`src/rtl/bram_wr_sched_pkg.sv`:
```
// Shared definitions for the L1 BRAM write-port scheduler: FSM state type,
// starvation counter width and the byte-strobe width helper.
package l1_cache_pkg;

    typedef enum logic [0:0] {
        ST_CLEAR = 1'b0,
        ST_RUN   = 1'b1
    } wr_state_e;

    localparam int STARVE_W = 4;

    function automatic int strb_width(input int data_width);
        return data_width / 8;
    endfunction

endpackage

```
`src/rtl/bram_wr_sched_if.sv`:
```
// Request/BRAM-write bundle between L1 control (master) and the write-port
// scheduler (slave).
interface bram_wr_sched_if
    import l1_cache_pkg::*;
#(
    parameter int DATA_WIDTH = 32,
    parameter int ADDR_WIDTH = 8
);
    localparam int STRB_W = strb_width(DATA_WIDTH);

    logic                  rf_valid;
    logic                  rf_ready;
    logic [ADDR_WIDTH-1:0] rf_addr;
    logic [DATA_WIDTH-1:0] rf_data;

    logic                  st_valid;
    logic                  st_ready;
    logic [ADDR_WIDTH-1:0] st_addr;
    logic [DATA_WIDTH-1:0] st_data;
    logic [STRB_W-1:0]     st_strb;

    logic [ADDR_WIDTH-1:0] bram_waddr;
    logic [DATA_WIDTH-1:0] bram_din;
    logic [STRB_W-1:0]     bram_we;
    logic                  init_done;

    modport master (
        output rf_valid, rf_addr, rf_data,
        output st_valid, st_addr, st_data, st_strb,
        input  rf_ready, st_ready,
        input  bram_waddr, bram_din, bram_we, init_done
    );

    modport slave (
        input  rf_valid, rf_addr, rf_data,
        input  st_valid, st_addr, st_data, st_strb,
        output rf_ready, st_ready,
        output bram_waddr, bram_din, bram_we, init_done
    );

endinterface

```
`src/rtl/bram_wr_sched_arb.sv`:
```
// Combinational refill/store priority arbiter: refill wins unless a waiting
// store has already been passed over STARVE_LIMIT times.
module bram_wr_prio_arb
    import l1_cache_pkg::*;
#(
    parameter int STARVE_LIMIT = 4
) (
    input  logic                run_i,
    input  logic                rf_valid_i,
    input  logic                st_valid_i,
    input  logic [STARVE_W-1:0] starve_cnt_i,
    output logic                rf_ready_o,
    output logic                st_ready_o,
    output logic                rf_grant_o,
    output logic                st_grant_o
);

    localparam logic [STARVE_W-1:0] LIMIT = STARVE_W'(STARVE_LIMIT);

    // Readies never look at the requester's own valid; the two conditions are
    // mutually exclusive whenever both valids are high.
    always_comb begin
        rf_ready_o = run_i && (!st_valid_i || (starve_cnt_i < LIMIT));
        st_ready_o = run_i && (!rf_valid_i || (starve_cnt_i == LIMIT));
        rf_grant_o = rf_valid_i && rf_ready_o;
        st_grant_o = st_valid_i && st_ready_o;
    end

endmodule

```
`src/rtl/bram_wr_sched.sv`:
```
// BRAM write-port scheduler: arbitrates refill and store writes onto one
// registered byte-write port. Define L1_BRAM_CLEAR_EN to zero-sweep the array after reset.
//
// state    | meaning
// ---------+-------------------------------------------------
// ST_CLEAR | zero sweep in progress, requests held off
// ST_RUN   | normal arbitration, init_done high
module bram_wr_sched
    import l1_cache_pkg::*;
#(
    parameter int DATA_WIDTH   = 32,
    parameter int ADDR_WIDTH   = 8,
    parameter int STARVE_LIMIT = 4
) (
    input  logic             clk,
    input  logic             rstn,
    bram_wr_sched_if.slave   bus
);

    localparam int STRB_W = strb_width(DATA_WIDTH);
    localparam logic [STRB_W-1:0]   WE_ALL     = '1;
    localparam logic [STARVE_W-1:0] STARVE_MAX = '1;

    logic                  run;
    logic                  rf_ready;
    logic                  st_ready;
    logic                  rf_grant;
    logic                  st_grant;

    logic [STARVE_W-1:0]   starve_cnt_q, starve_cnt_d;
    logic [ADDR_WIDTH-1:0] waddr_q, waddr_d;
    logic [DATA_WIDTH-1:0] din_q, din_d;
    logic [STRB_W-1:0]     we_q, we_d;

`ifdef L1_BRAM_CLEAR_EN
    localparam logic [0:0]            S_CLEAR  = ST_CLEAR;
    localparam logic [0:0]            S_RUN    = ST_RUN;
    localparam logic [ADDR_WIDTH-1:0] CLR_LAST = '1;

    logic [0:0]            state_q, state_d;
    logic [ADDR_WIDTH-1:0] clr_addr_q, clr_addr_d;
    logic                  clearing;

    assign clearing = (state_q == S_CLEAR);
    assign run      = (state_q == S_RUN);

    // The counter wraps back to 0 on the last address, so no extra write follows.
    always_comb begin
        state_d    = state_q;
        clr_addr_d = clr_addr_q;
        if (clearing) begin
            clr_addr_d = clr_addr_q + ADDR_WIDTH'(1);
            if (clr_addr_q == CLR_LAST) begin
                state_d = S_RUN;
            end
        end
    end

    always_ff @(posedge clk or negedge rstn) begin
        if (!rstn) begin
            state_q    <= S_CLEAR;
            clr_addr_q <= '0;
        end else begin
            state_q    <= state_d;
            clr_addr_q <= clr_addr_d;
        end
    end

    assign bus.init_done = run;
`else
    assign run           = 1'b1;
    assign bus.init_done = 1'b1;
`endif

    bram_wr_prio_arb #(
        .STARVE_LIMIT (STARVE_LIMIT)
    ) u_arb (
        .run_i        (run),
        .rf_valid_i   (bus.rf_valid),
        .st_valid_i   (bus.st_valid),
        .starve_cnt_i (starve_cnt_q),
        .rf_ready_o   (rf_ready),
        .st_ready_o   (st_ready),
        .rf_grant_o   (rf_grant),
        .st_grant_o   (st_grant)
    );

    // Counts refill grants taken while a store is waiting.
    always_comb begin
        starve_cnt_d = starve_cnt_q;
        if (!bus.st_valid || st_grant) begin
            starve_cnt_d = '0;
        end else if (rf_grant && (starve_cnt_q != STARVE_MAX)) begin
            starve_cnt_d = starve_cnt_q + STARVE_W'(1);
        end
    end

    // Address and data hold on idle cycles; only the enables drop to zero.
    always_comb begin
        waddr_d = waddr_q;
        din_d   = din_q;
        we_d    = '0;
        if (rf_grant) begin
            waddr_d = bus.rf_addr;
            din_d   = bus.rf_data;
            we_d    = WE_ALL;
        end else if (st_grant) begin
            waddr_d = bus.st_addr;
            din_d   = bus.st_data;
            we_d    = bus.st_strb;
        end
`ifdef L1_BRAM_CLEAR_EN
        if (clearing) begin
            waddr_d = clr_addr_q;
            din_d   = '0;
            we_d    = WE_ALL;
        end
`endif
    end

    always_ff @(posedge clk or negedge rstn) begin
        if (!rstn) begin
            starve_cnt_q <= '0;
            waddr_q      <= '0;
            din_q        <= '0;
            we_q         <= '0;
        end else begin
            starve_cnt_q <= starve_cnt_d;
            waddr_q      <= waddr_d;
            din_q        <= din_d;
            we_q         <= we_d;
        end
    end

    assign bus.rf_ready   = rf_ready;
    assign bus.st_ready   = st_ready;
    assign bus.bram_waddr = waddr_q;
    assign bus.bram_din   = din_q;
    assign bus.bram_we    = we_q;

endmodule

```
`src/flat_wrapper.sv`:
```
// flat-port wrapper written by rule: the top's interface ports become plain ports
module bram_wr_sched_flat import l1_cache_pkg::*;
#(
    parameter int DATA_WIDTH   = 32,
    parameter int ADDR_WIDTH   = 8,
    parameter int STARVE_LIMIT = 4
)
  (clk, rstn, bus_rf_valid, bus_rf_addr, bus_rf_data, bus_st_valid, bus_st_addr, bus_st_data, bus_st_strb, bus_rf_ready, bus_st_ready, bus_bram_waddr, bus_bram_din, bus_bram_we, bus_init_done);
  bram_wr_sched_if #(.DATA_WIDTH(DATA_WIDTH), .ADDR_WIDTH(ADDR_WIDTH)) bus_i ();
  input  logic clk;
  input  logic rstn;
  input wire logic [$bits(bus_i.rf_valid)-1:0] bus_rf_valid;
  input wire logic [$bits(bus_i.rf_addr)-1:0] bus_rf_addr;
  input wire logic [$bits(bus_i.rf_data)-1:0] bus_rf_data;
  input wire logic [$bits(bus_i.st_valid)-1:0] bus_st_valid;
  input wire logic [$bits(bus_i.st_addr)-1:0] bus_st_addr;
  input wire logic [$bits(bus_i.st_data)-1:0] bus_st_data;
  input wire logic [$bits(bus_i.st_strb)-1:0] bus_st_strb;
  output wire logic [$bits(bus_i.rf_ready)-1:0] bus_rf_ready;
  output wire logic [$bits(bus_i.st_ready)-1:0] bus_st_ready;
  output wire logic [$bits(bus_i.bram_waddr)-1:0] bus_bram_waddr;
  output wire logic [$bits(bus_i.bram_din)-1:0] bus_bram_din;
  output wire logic [$bits(bus_i.bram_we)-1:0] bus_bram_we;
  output wire logic [$bits(bus_i.init_done)-1:0] bus_init_done;
  assign bus_i.rf_valid = bus_rf_valid;
  assign bus_i.rf_addr = bus_rf_addr;
  assign bus_i.rf_data = bus_rf_data;
  assign bus_i.st_valid = bus_st_valid;
  assign bus_i.st_addr = bus_st_addr;
  assign bus_i.st_data = bus_st_data;
  assign bus_i.st_strb = bus_st_strb;
  assign bus_rf_ready = bus_i.rf_ready;
  assign bus_st_ready = bus_i.st_ready;
  assign bus_bram_waddr = bus_i.bram_waddr;
  assign bus_bram_din = bus_i.bram_din;
  assign bus_bram_we = bus_i.bram_we;
  assign bus_init_done = bus_i.init_done;
  bram_wr_sched #(.DATA_WIDTH(DATA_WIDTH), .ADDR_WIDTH(ADDR_WIDTH), .STARVE_LIMIT(STARVE_LIMIT)) u_core (.clk(clk), .rstn(rstn), .bus(bus_i));
endmodule
```
`config.mk`:
```
export PLATFORM = ihp-sg13g2
export DESIGN_NAME = bram_wr_sched_flat
export DESIGN_NICKNAME = d
export VERILOG_FILES = /design/src/rtl/bram_wr_sched_pkg.sv /design/src/rtl/bram_wr_sched_if.sv /design/src/rtl/bram_wr_sched_arb.sv /design/src/rtl/bram_wr_sched.sv /design/src/flat_wrapper.sv
export SDC_FILE = /design/constraint.sdc
export NUM_CORES = 1
export LEC_CHECK = 0
export BUFFER_PORTS_ARGS = -buffer_cell sg13g2_buf_4
export CAP_MARGIN = 20
export CORE_MARGIN = 20
export CORE_UTILIZATION = 51
export CTS_CLUSTER_DIAMETER = 80
export DETAILED_ROUTE_END_ITERATION = 12
export GPL_TIMING_DRIVEN = 0
export PLACE_DENSITY = 0.95
export SETUP_SLACK_MARGIN = 0.02
export SLEW_MARGIN = 20
export SYNTH_ARGS = -nofsm -noshare
export SYNTH_HDL_FRONTEND = slang
export SYNTH_HIERARCHICAL = 1
export SYNTH_SLANG_ARGS = --single-unit
```
`constraint.sdc`:
```
create_clock -name clk -period 2.7 [get_ports clk]
set_input_delay 0.27 -clock clk [delete_from_list [all_inputs] [get_ports clk]]
set_output_delay 0.27 -clock clk [all_outputs]
set_load 0.05 [all_outputs]
```
# --- Word level (Yosys, flattened, before mapping) ---
# Cells that the tools add are included.
classes:
  shifts: 0
  div: 0
  add_sub_neg: 1
  muxes: 8
  n_mul: 0
  eq_ne: 2
  n_reduce_logical: 10
  order_cmp: 1
  bitwise: 0
ops:
  columns: ["cell", "count"]
  rows:
  - ["32-bit 2-to-1 mux", 2]
  - ["4-bit 2-to-1 mux", 4]
  - ["8-bit 2-to-1 mux", 2]
  - ["4-bit by 1-bit adder with 4-bit output, second input constant", 1]
  - ["4-bit by 3-bit equality test with 1-bit output, second input constant", 1]
  - ["4-bit by 3-bit < comparator with 1-bit output, second input constant", 1]
  - ["4-bit != test, second input constant", 1]
  - ["2-bit nonzero test", 2]
  - ["1-bit logical AND", 3]
  - ["1-bit logical OR", 3]
  - ["1-bit logical NOT", 2]
word_totals:
  latch_bits: 0
  out_inout_bits: 47
  memories: 0
  rom_bits: 0
  mem_bits_rw: 0
  register_bits: 48

# --- Longest topological paths before layout ---
# Gate-level depths: netlist of run 1.
logic_depth:
  ltp_word: 6
  ltp_mapped: 9
  ltp_nobuf: 6

# --- Hierarchy ---
# The synthesis of run 1 kept the hierarchy.
modules_own_cells:
  columns: ["mod", "area_per_inst_um2", "instances", "cells_per_inst"]
  rows:
  - ["bram_wr_sched", 4341.9, 1, 250]
  - ["bram_wr_prio_arb", 79.8, 1, 9]

# --- Worst setup path after synthesis of run 1 ---
# OpenSTA, ideal clock, no wires.
synth_timing:
  path_type: "input port to flip-flop"
  from: "input port bus_st_valid"
  to: "register u_core.starve_cnt_q[2]"
  stages: 7
  arrival_time_ps: 1070
  setup_time_ps: 121
  setup_slack_ps: 1509
  path_cell_list: "o21ai_1 and2_1 and2_1 buf_8 nand3_1 mux2_1 nor2b_1"
synth_between:
  elab_chain_len: 5
  word_cells_on_any_way: 8
  cone_classes: "mux: 1; reduce/logical: 7"
synth_rtl:
  columns: ["item", "line", "rtl"]
  rows:
  - ["from (decl)", "flat_wrapper.sv:15", "input wire logic [$bits(bus_i.st_valid)-1:0] bus_st_valid;"]
  - ["1-bit logical NOT", "bram_wr_sched_arb.sv:23", "rf_ready_o = run_i && (!st_valid_i || (starve_cnt_i < LIMIT));"]
  - ["1-bit logical OR", "bram_wr_sched_arb.sv:23", null]
  - ["via bus_rf_ready", "flat_wrapper.sv:19", "output wire logic [$bits(bus_i.rf_ready)-1:0] bus_rf_ready;"]
  - ["1-bit logical AND", "bram_wr_sched_arb.sv:25", "rf_grant_o = rf_valid_i && rf_ready_o;"]
  - ["via u_core.rf_grant", "bram_wr_sched.sv:27", "logic rf_grant;"]
  - ["1-bit logical AND", "bram_wr_sched.sv:93", "end else if (rf_grant && (starve_cnt_q != STARVE_MAX)) begin"]
  - ["2-bit nonzero test (no source line)", null, null]
  - ["to (signal assigned)", "bram_wr_sched.sv:128", "starve_cnt_q <= starve_cnt_d;"]
  - ["to (decl)", "bram_wr_sched.sv:30", "logic [STARVE_W-1:0] starve_cnt_q, starve_cnt_d;"]
# The timed path passes the listed nets, and every way through them passes these cells.
# A chain may end at the register's enable or synchronous reset.

# --- Worst setup path after layout of run 1 ---
layout_timing:
  from: "register u_core.starve_cnt_q[2]"
  to: "register u_core.din_q[19] (netlist: u_core/bus.bram_din[19])"
layout_between:
  elab_chain_len: 4
  word_cells_on_any_way: 8
  cone_classes: "order compare: 1; eq/ne: 1; mux: 1; reduce/logical: 5"
layout_rtl:
  columns: ["item", "line", "rtl"]
  rows:
  - ["4-bit by 3-bit equality test with 1-bit output", "bram_wr_sched_arb.sv:24", "st_ready_o = run_i && (!rf_valid_i || (starve_cnt_i == LIMIT));"]
  - ["1-bit logical OR", "bram_wr_sched_arb.sv:24", null]
  - ["1-bit logical AND", "bram_wr_sched_arb.sv:26", "st_grant_o = st_valid_i && st_ready_o;"]
  - ["via u_core.st_grant", "bram_wr_sched.sv:28", "logic st_grant;"]
  - ["2-bit nonzero test (no source line)", null, null]
  - ["to (signal assigned)", "bram_wr_sched.sv:130", "din_q <= din_d;"]
  - ["to (decl)", "bram_wr_sched.sv:32", "logic [DATA_WIDTH-1:0] din_q, din_d;"]
# The timed path passes the listed nets, and every way through them passes these cells.

==> metrics.md, run 1 <==
| Metric | Value |
|---|---|
| Clock skew | `3.95 ps` |
| Tmin final | `1770 ps` |
| Die area | `17700 um2` |
| Metal2 wire length | `6.77 mm` |
| Crit path capture type | `register` |
| Worst Path Arrival | `1880 ps` |
| GP Congestion | `0.587` |
| Final #Nets | `522` |
| Yosys warnings | `5` |
| Clock sinks | `48` |
| I/O Pins | `135` |
| Post-DRT Antenna Nets | `0` |
| Share of cells above drive strength 1 | `0.389` |
| Post-route cell area | `6710 um2` |
| Leak | `150 nW` |
| Die width | `133 um` |
| Crit-path max FO | `8` |
| Hold Path Class | `input pin to register` |
| Via count | `2463` |
| FF-to-FF Start | `u_core/starve_cnt_q[2]` |
| Hold Vio Cnt, Final | `0` |
| Most frequent cells in the layout | `buf_4, dfrbpq_1, a21oi_1` |
| Post-CTS Setup Bufs | `0` |
| Fin. max-slew vios | `0` |
| R2R cell count | `11` |
| Cells after synthesis | `259` |
| Power density cells | `277 nW/um2` |
| CTS tree | `done` |
| Register area share after synthesis | `0.532` |
| Post-CTS sizing | `0` |
| Max-Cap Viols | `0` |
| First-pass GRT wire length | `18.4 mm` |
| Gr usage total | `0.0967` |
| Core Box Area | `8050 um2` |
| WHS Endpoint | `u_core/bus.bram_din[7]` |
| CTS root buffer | `buf_4` |
| Commonest non-fill, non-tap cell in the layout | `buf_4` |
| Crit path required time | `2810 ps` |
| # diodes | `0` |
| Skew-Pair Late Insertion Delay | `230 ps` |
| Final worst setup slack | `931 ps` |
| Hold_buf cts | `0` |
| Total grt overflow | `0` |
| Crit path launch type | `register` |
| RSZ-0062 raised after global routing | `no` |
| Placed Cells | `423` |
| WHS | `201 ps` |
| Detailed Routing Iterations Pass 1 | `4` |
| Post-Route WL | `12.6 mm` |
| Detail Placement HPWL | `10.6 mm` |
| Placed Area | `6580 um2` |
| Max clock buf depth | `2` |
| Count of cell types in the netlist | `26` |
| FF-to-FF setup slack | `930 ps` |
| Max-fanout violation count | `0` |
| Setup_tns | `0 ps` |
| Final core occ | `0.833` |
| TritonCTS Buffers | `9` |
| Max Clock Freq | `565 MHz` |
| # H-tree levels | `3` |
| Initial Utilization | `0.549` |
| Dpl ws | `951 ps` |
| Setup violators final | `0` |
| Via density | `5.70` |
| Clk slew on worst S/H paths | `50 ps` |
| Fin crit share | `0.655` |
| Hold Crit Start | `bus_rf_data[7]` |
| Vias in the first global route | `2499` |
| WL Metal3 | `5.47 mm` |
| Worst slew margin | `0.893` |
| # DRC | `0` |
| Design Power | `1.86 mW` |
| Area delta synth->final | `51.7%` |
| WS Path Type | `register to register` |
| DR WL/cell | `29.2 um` |
| Status | `finished, final reports clean` |
| Die height | `133 um` |
| Hold path depth | `3` |
| Least-Margin Pin Slew | `268 ps` |
| # rows | `23` |
| Mapped Area | `4420 um2` |
| Layout Cells excl Fill | `432` |
| Metal4 WL | `348 um` |
| FF+latch count, synth | `48` |
| Port Buf Inserts | `133` |
| Initial antenna violation count | `0` |
| Well Taps | `0` |
| R2r endpoint | `u_core/bus.bram_din[19]` |
| First DRT Iteration DRCs | `179` |
| Mean Syn Cell Area | `17.1 um2` |
| Top Metal Used | `Metal4` |
| Maximum vdd drop | `2230 uV` |
| Largest net degree at the start of global routing | `9` |
cells by family (layout without fill, tap and decap cells):
family / Yosys count / count (layout) / synth area share
buf+inv: 24 / 194 / 0.0841
compound gates: 89 / 89 / 0.186
simple gates: 96 / 96 / 0.192
mux: 1 / 1 / 0.00410
flops: 48 / 48 / 0.532
other cells: 1 / 4 / 0.00164
how the worst max path moves through the flow:
stage	from	end	slack (ps)
5_1_grt	u_core/starve_cnt_q[2]	u_core/bus.bram_din[17]	810
3_5_place_dp	u_core/starve_cnt_q[2]	u_core/bus.bram_din[19]	950
4_1_cts	u_core/starve_cnt_q[2]	u_core/bus.bram_din[19]	930
2_1_floorplan	bus_st_valid	u_core/starve_cnt_q[2]	1510
3_3_place_gp	u_core/starve_cnt_q[2]	u_core/bus.bram_din[26]	1540
6_report	u_core/starve_cnt_q[2]	u_core/bus.bram_din[19]	930
synthesized netlist by cell type, drive strengths merged:
library cell   n  area share
inv            3      0.0041
a21o           4       0.011
dfrbpq        48        0.53
and3           1      0.0029
nand2         42       0.069
nand2b         2      0.0053
nor3           2      0.0041
nand3          2      0.0041
a21oi         44       0.090
nor2           1      0.0016
o21ai         41       0.084
buf           21       0.080
or4            1      0.0033
and2           2      0.0041
nand4          1      0.0025
tiehi          1      0.0016
mux2           1      0.0041
and4           1      0.0033
nor2b         41       0.092
per-layer routing:
| layer | track usage | vias up |
|---|---|---|
| Metal1 | - | 1253 |
| Metal2 | 0.255 | 1147 |
| Metal3 | 0.145 | 63 |
| Metal4 | 0 | 0 |
| Metal5 | 0 | - |
where the power goes:
group / switching (mW) / internal [mW]
registers: 0.0295 / 1.06
clock network: 0.144 / 0.122
logic: 0.270 / 0.227
total: 0.444 / 1.41
registers in the layout (all words and copies together), names as in the netlist:
signal,count
u_core/bus.bram_din,32
u_core/bus.bram_we,4
u_core/bus.bram_waddr,8
u_core/starve_cnt_q,4
layout make-up:
type	count	area (um2)
Sequential cell	48	2350
Inverter	3	18.1
Fill cell	315	1350
Timing Repair Buffer	161	2130
Clock buffer	9	131
Tie cell	4	29.0
Buffer	21	354
Multi-Input combinational cell	186	1690
critical path: stages, from the launching register on:
cell,delay [ps]
dfrbpq_1,260
inv_2,40
or4_1,200
a21oi_1,120
buf_8,110
buf_16,70
buf_1,230
buf_16,140
buf_1,230
nor2b_2,70
a21oi_1,110
o21ai_1,70
Power figures use the tool's default switching activity.
==> run 2, diff against run 1 <==
Settings changed: ABC_AREA from default to 1, CORE_UTILIZATION 51 to 47, PLACE_DENSITY 0.95 to 0.9.
Clock period 2.7 ns to 1.8 ns, I/O delays scaled along.
==> run 2 against run 1 <==
  * Utilization fell by 7.8 points
  * Clock power rose by 51%
  * Global-route usage fell by 0.75 points
  * First-iteration DRC count fell by 22%
  * Die area rose by 2.9%
  * Critical endpoint is now u_core/bus.bram_din[4]
  * Final cell count fell by 0.23%
  * Clock skew fell by 1.4 ps
==> metrics.md, run 2 <==
| Metric | Value |
|---|---|
| Initial Utilization | `0.495 (-0.0545)` |
| Max clock buf depth | `2 (unchanged)` |
| Post-CTS Setup Bufs | `0 (unchanged)` |
| Leak | `188 nW (+25%)` |
| Crit path capture type | `register` |
| Final core occ | `0.755 (-0.0778)` |
| Final worst setup slack | `355 ps (-576 ps)` |
| Share of the synthesized area in the top cell type | `0.554 (+0.0225)` |
| Crit-path max FO | `8 (unchanged)` |
| Primary FF master, synth | `dfrbpq_1` |
| WS Path Type | `register to register` |
| # H-tree levels | `3 (unchanged)` |
| Slowest stage delay, CP | `220 ps (-40 ps)` |
| DR WL/cell | `27.1 um (-7.1%)` |
| Via density | `5.34 (-6.4%)` |
| Number of flip-flops in the largest register | `32 (unchanged)` |
| Fin crit share | `0.803 (+0.148)` |
| Skew-Pair Late Insertion Delay | `230 ps (about the same)` |
| Critical Path Slowest Stage Cell | `dfrbpq_1` |
| Area delta synth->final | `52.7%` |
| Fin. max-slew vios | `0 (unchanged)` |
| Crit path top cell by count | `buf_1` |
| Least-Margin Pin Slew | `230 ps (-37.7 ps)` |
| Crit path launch type | `register` |
| Crit path required time | `1910 ps (-900 ps)` |
| Clk slew on worst S/H paths | `50 ps (about the same)` |
| Hold Vio Cnt, Final | `0 (unchanged)` |
| Clock skew | `2.56 ps (-1.38 ps)` |
| First DRT Iteration DRCs | `139 (-22%)` |
| First-pass GRT wire length | `17.4 mm (-5.5%)` |
| Worst slew margin | `0.908 (+0.0151)` |
| Status | `finished, final reports clean` |
| Clock sinks | `48 (unchanged)` |
| Cells after synthesis | `265 (+2.3%)` |
| Setup violators final | `0 (unchanged)` |
| Hold Path Class | `input pin to register` |
| GP Congestion | `0.536 (-8.7%)` |
| Register area share after synthesis | `0.554 (+0.0225)` |
| Port Buf Inserts | `133 (unchanged)` |
| Most frequent cell after synthesis | `nand2_1` |
| Tmin final | `1450 ps (-324 ps)` |
| # rows | `24 (+4.3%)` |
| Post-CTS sizing | `0 (unchanged)` |
| Largest net degree at the start of global routing | `9 (unchanged)` |
| Post-DRT Antenna Nets | `0 (unchanged)` |
| Worst path bufs/invs | `4 (-2)` |
| Placed Cells | `422 (-0.24%)` |
| # DRC | `0 (unchanged)` |
| Filler instances | `407 (+29%)` |
| Max-Cap Viols | `0 (unchanged)` |
| RSZ-0062 raised after global routing | `no` |
| Layout Cells excl Fill | `431 (-0.23%)` |
| Yosys warnings | `5 (unchanged)` |
| Commonest non-fill, non-tap cell in the layout | `buf_4` |
| Worst Path Arrival | `1550 ps (-330 ps)` |
| # diodes | `0 (unchanged)` |
| Synth cell count leaders | `nand2_1, dfrbpq_1, nand3_1, buf_8, nor2_2` |
| Max-fanout violation count | `0 (unchanged)` |
| TritonCTS Buffers | `9 (unchanged)` |
| I/O Pins | `135 (unchanged)` |
| Setup_tns | `0 ps (unchanged)` |
| Hold_buf cts | `0 (unchanged)` |
| Cell Chain, Critical Path | `nor2_2, nor2b_1, nor2b_2, and2_1, buf_8, buf_1, buf_2, buf_1, nand2_1, nand3_1` |
| Post-Route WL | `11.7 mm (-7.3%)` |
| Most frequent cells in the layout | `buf_4, nand2_1, dfrbpq_1` |
| Via count | `2301 (-6.6%)` |
| Core Box Area | `8580 um2 (+6.5%)` |
| Power density cells | `424 nW/um2 (+53%)` |
| Count of cell types in the netlist | `21 (-19%)` |
| CTS tree | `done` |
| CTS root buffer | `buf_4` |
| FF/Latch Area | `2350 um2 (unchanged)` |
| Final #Nets | `521 (-0.19%)` |
| Die width | `135 um (+1.4%)` |
| Design Power | `2.75 mW (+48%)` |
| FF+latch count, synth | `48 (unchanged)` |
| Top cell type by total area after synthesis | `dfrbpq_1` |
| Metal2 wire length | `6.60 mm (-2.6%)` |
| Maximum vdd drop | `7530 uV (+240%)` |
| Initial antenna violation count | `0 (unchanged)` |
| Detail Placement HPWL | `10.1 mm (-4.3%)` |
| Gr usage total | `0.0892 (-0.00755)` |
| Metal4 WL | `189 um (-46%)` |
| Mean Syn Cell Area | `16.0 um2 (-6.2%)` |
| Die area | `18200 um2 (+2.9%)` |
| Mapped Area | `4240 um2 (-4.1%)` |
| Dpl ws | `360 ps (-591 ps)` |
| Detailed Routing Iterations Pass 1 | `4 (unchanged)` |
| Well Taps | `0 (unchanged)` |
| Max Clock Freq | `692 MHz (+22%)` |
| Main area contributors after synthesis | `dfrbpq_1, nand2_1, nand3_1` |
| Die height | `135 um (+1.4%)` |
| Vias in the first global route | `2377 (-4.9%)` |
| CP delay by family, top | `buffers and inverters` |
| Share of cells above drive strength 1 | `0.390 (+0.000902)` |
| Multi-input gate area | `1580 um2 (-6.5%)` |
| Total grt overflow | `0 (unchanged)` |
| WL Metal3 | `4.89 mm (-11%)` |
[run 2: cell count changes after synthesis, moves of 5 or more]
cell / before / now
nor2_2: 0 / 5
nor2b_1: 31 / 2
a21oi_1: 44 / 2
o21ai_1: 41 / 2
nand3_1: 2 / 41
buf_1: 7 / 1
nor2b_2: 10 / 2
nand2_1: 42 / 127
[run 2: final timing paths]
kind / endpoint / cells after the start / startpoint / slack [ps]
worst max-delay path: u_core/bus.bram_din[4] / 10 / u_core/starve_cnt_q[3] / 350
max in group asynchronous: u_core/bus.bram_din[0] / 3 / rstn / 1220
worst max register to register: u_core/bus.bram_din[4] / 10 / u_core/starve_cnt_q[3] / 350
worst min-delay path: u_core/bus.bram_din[22] / 3 / bus_st_data[22] / 130
min in group asynchronous: u_core/bus.bram_waddr[3] / 2 / rstn / 280
worst min register to register: u_core/bus.bram_din[11] / 2 / u_core/bus.bram_din[11] / 310
[run 2: final cells by class]
cell class | count | area share
clock buffers | 9 | 0.0202
tie cells | 3 | 0.00336
repair buffers | 155 | 0.323
plain buffers | 14 | 0.0395
flip-flops and latches | 48 | 0.363
inverters | 7 | 0.00728
multi-input cells | 195 | 0.244
[run 2: where the power goes]
| part | switching (mW) | internal (mW) | total [mW] |
|---|---|---|---|
| registers | 0.0505 | 1.60 | 1.65 |
| logic | 0.390 | 0.301 | 0.691 |
| clock network | 0.220 | 0.184 | 0.404 |
[run 2: kinds of logic (layout without fill, tap and decap cells)]
kind of cell    count (synthesis)  count (layout)  share of synthesized area
flops                          48              48                      0.554
simple gates                  186             186                      0.349
compound gates                  9               9                     0.0231
buf+inv                        21             185                     0.0714
other cells                     1               3                    0.00171
[run 2: routing by layer]
| layer | share of wire | track usage |
|---|---|---|
| Metal5 | 0 | 0 |
| Metal2 | 0.56 | 0.239 |
| Metal4 | 0.016 | 0.00210 |
| Metal3 | 0.42 | 0.130 |
[run 2: stage by stage]
step                      hold slack, ps  instance area [um2]
after detailed placement             306                 6350
after global placement               285                 6190
after floorplan                      277                 4260
after global routing                 112                 6480
after CTS                            123                 6480
final                                129                 6480
[run 2: worst min-delay path: stages]
cell and delay (ps):
buf_4 60, nand2_1 30, nand3_1 50
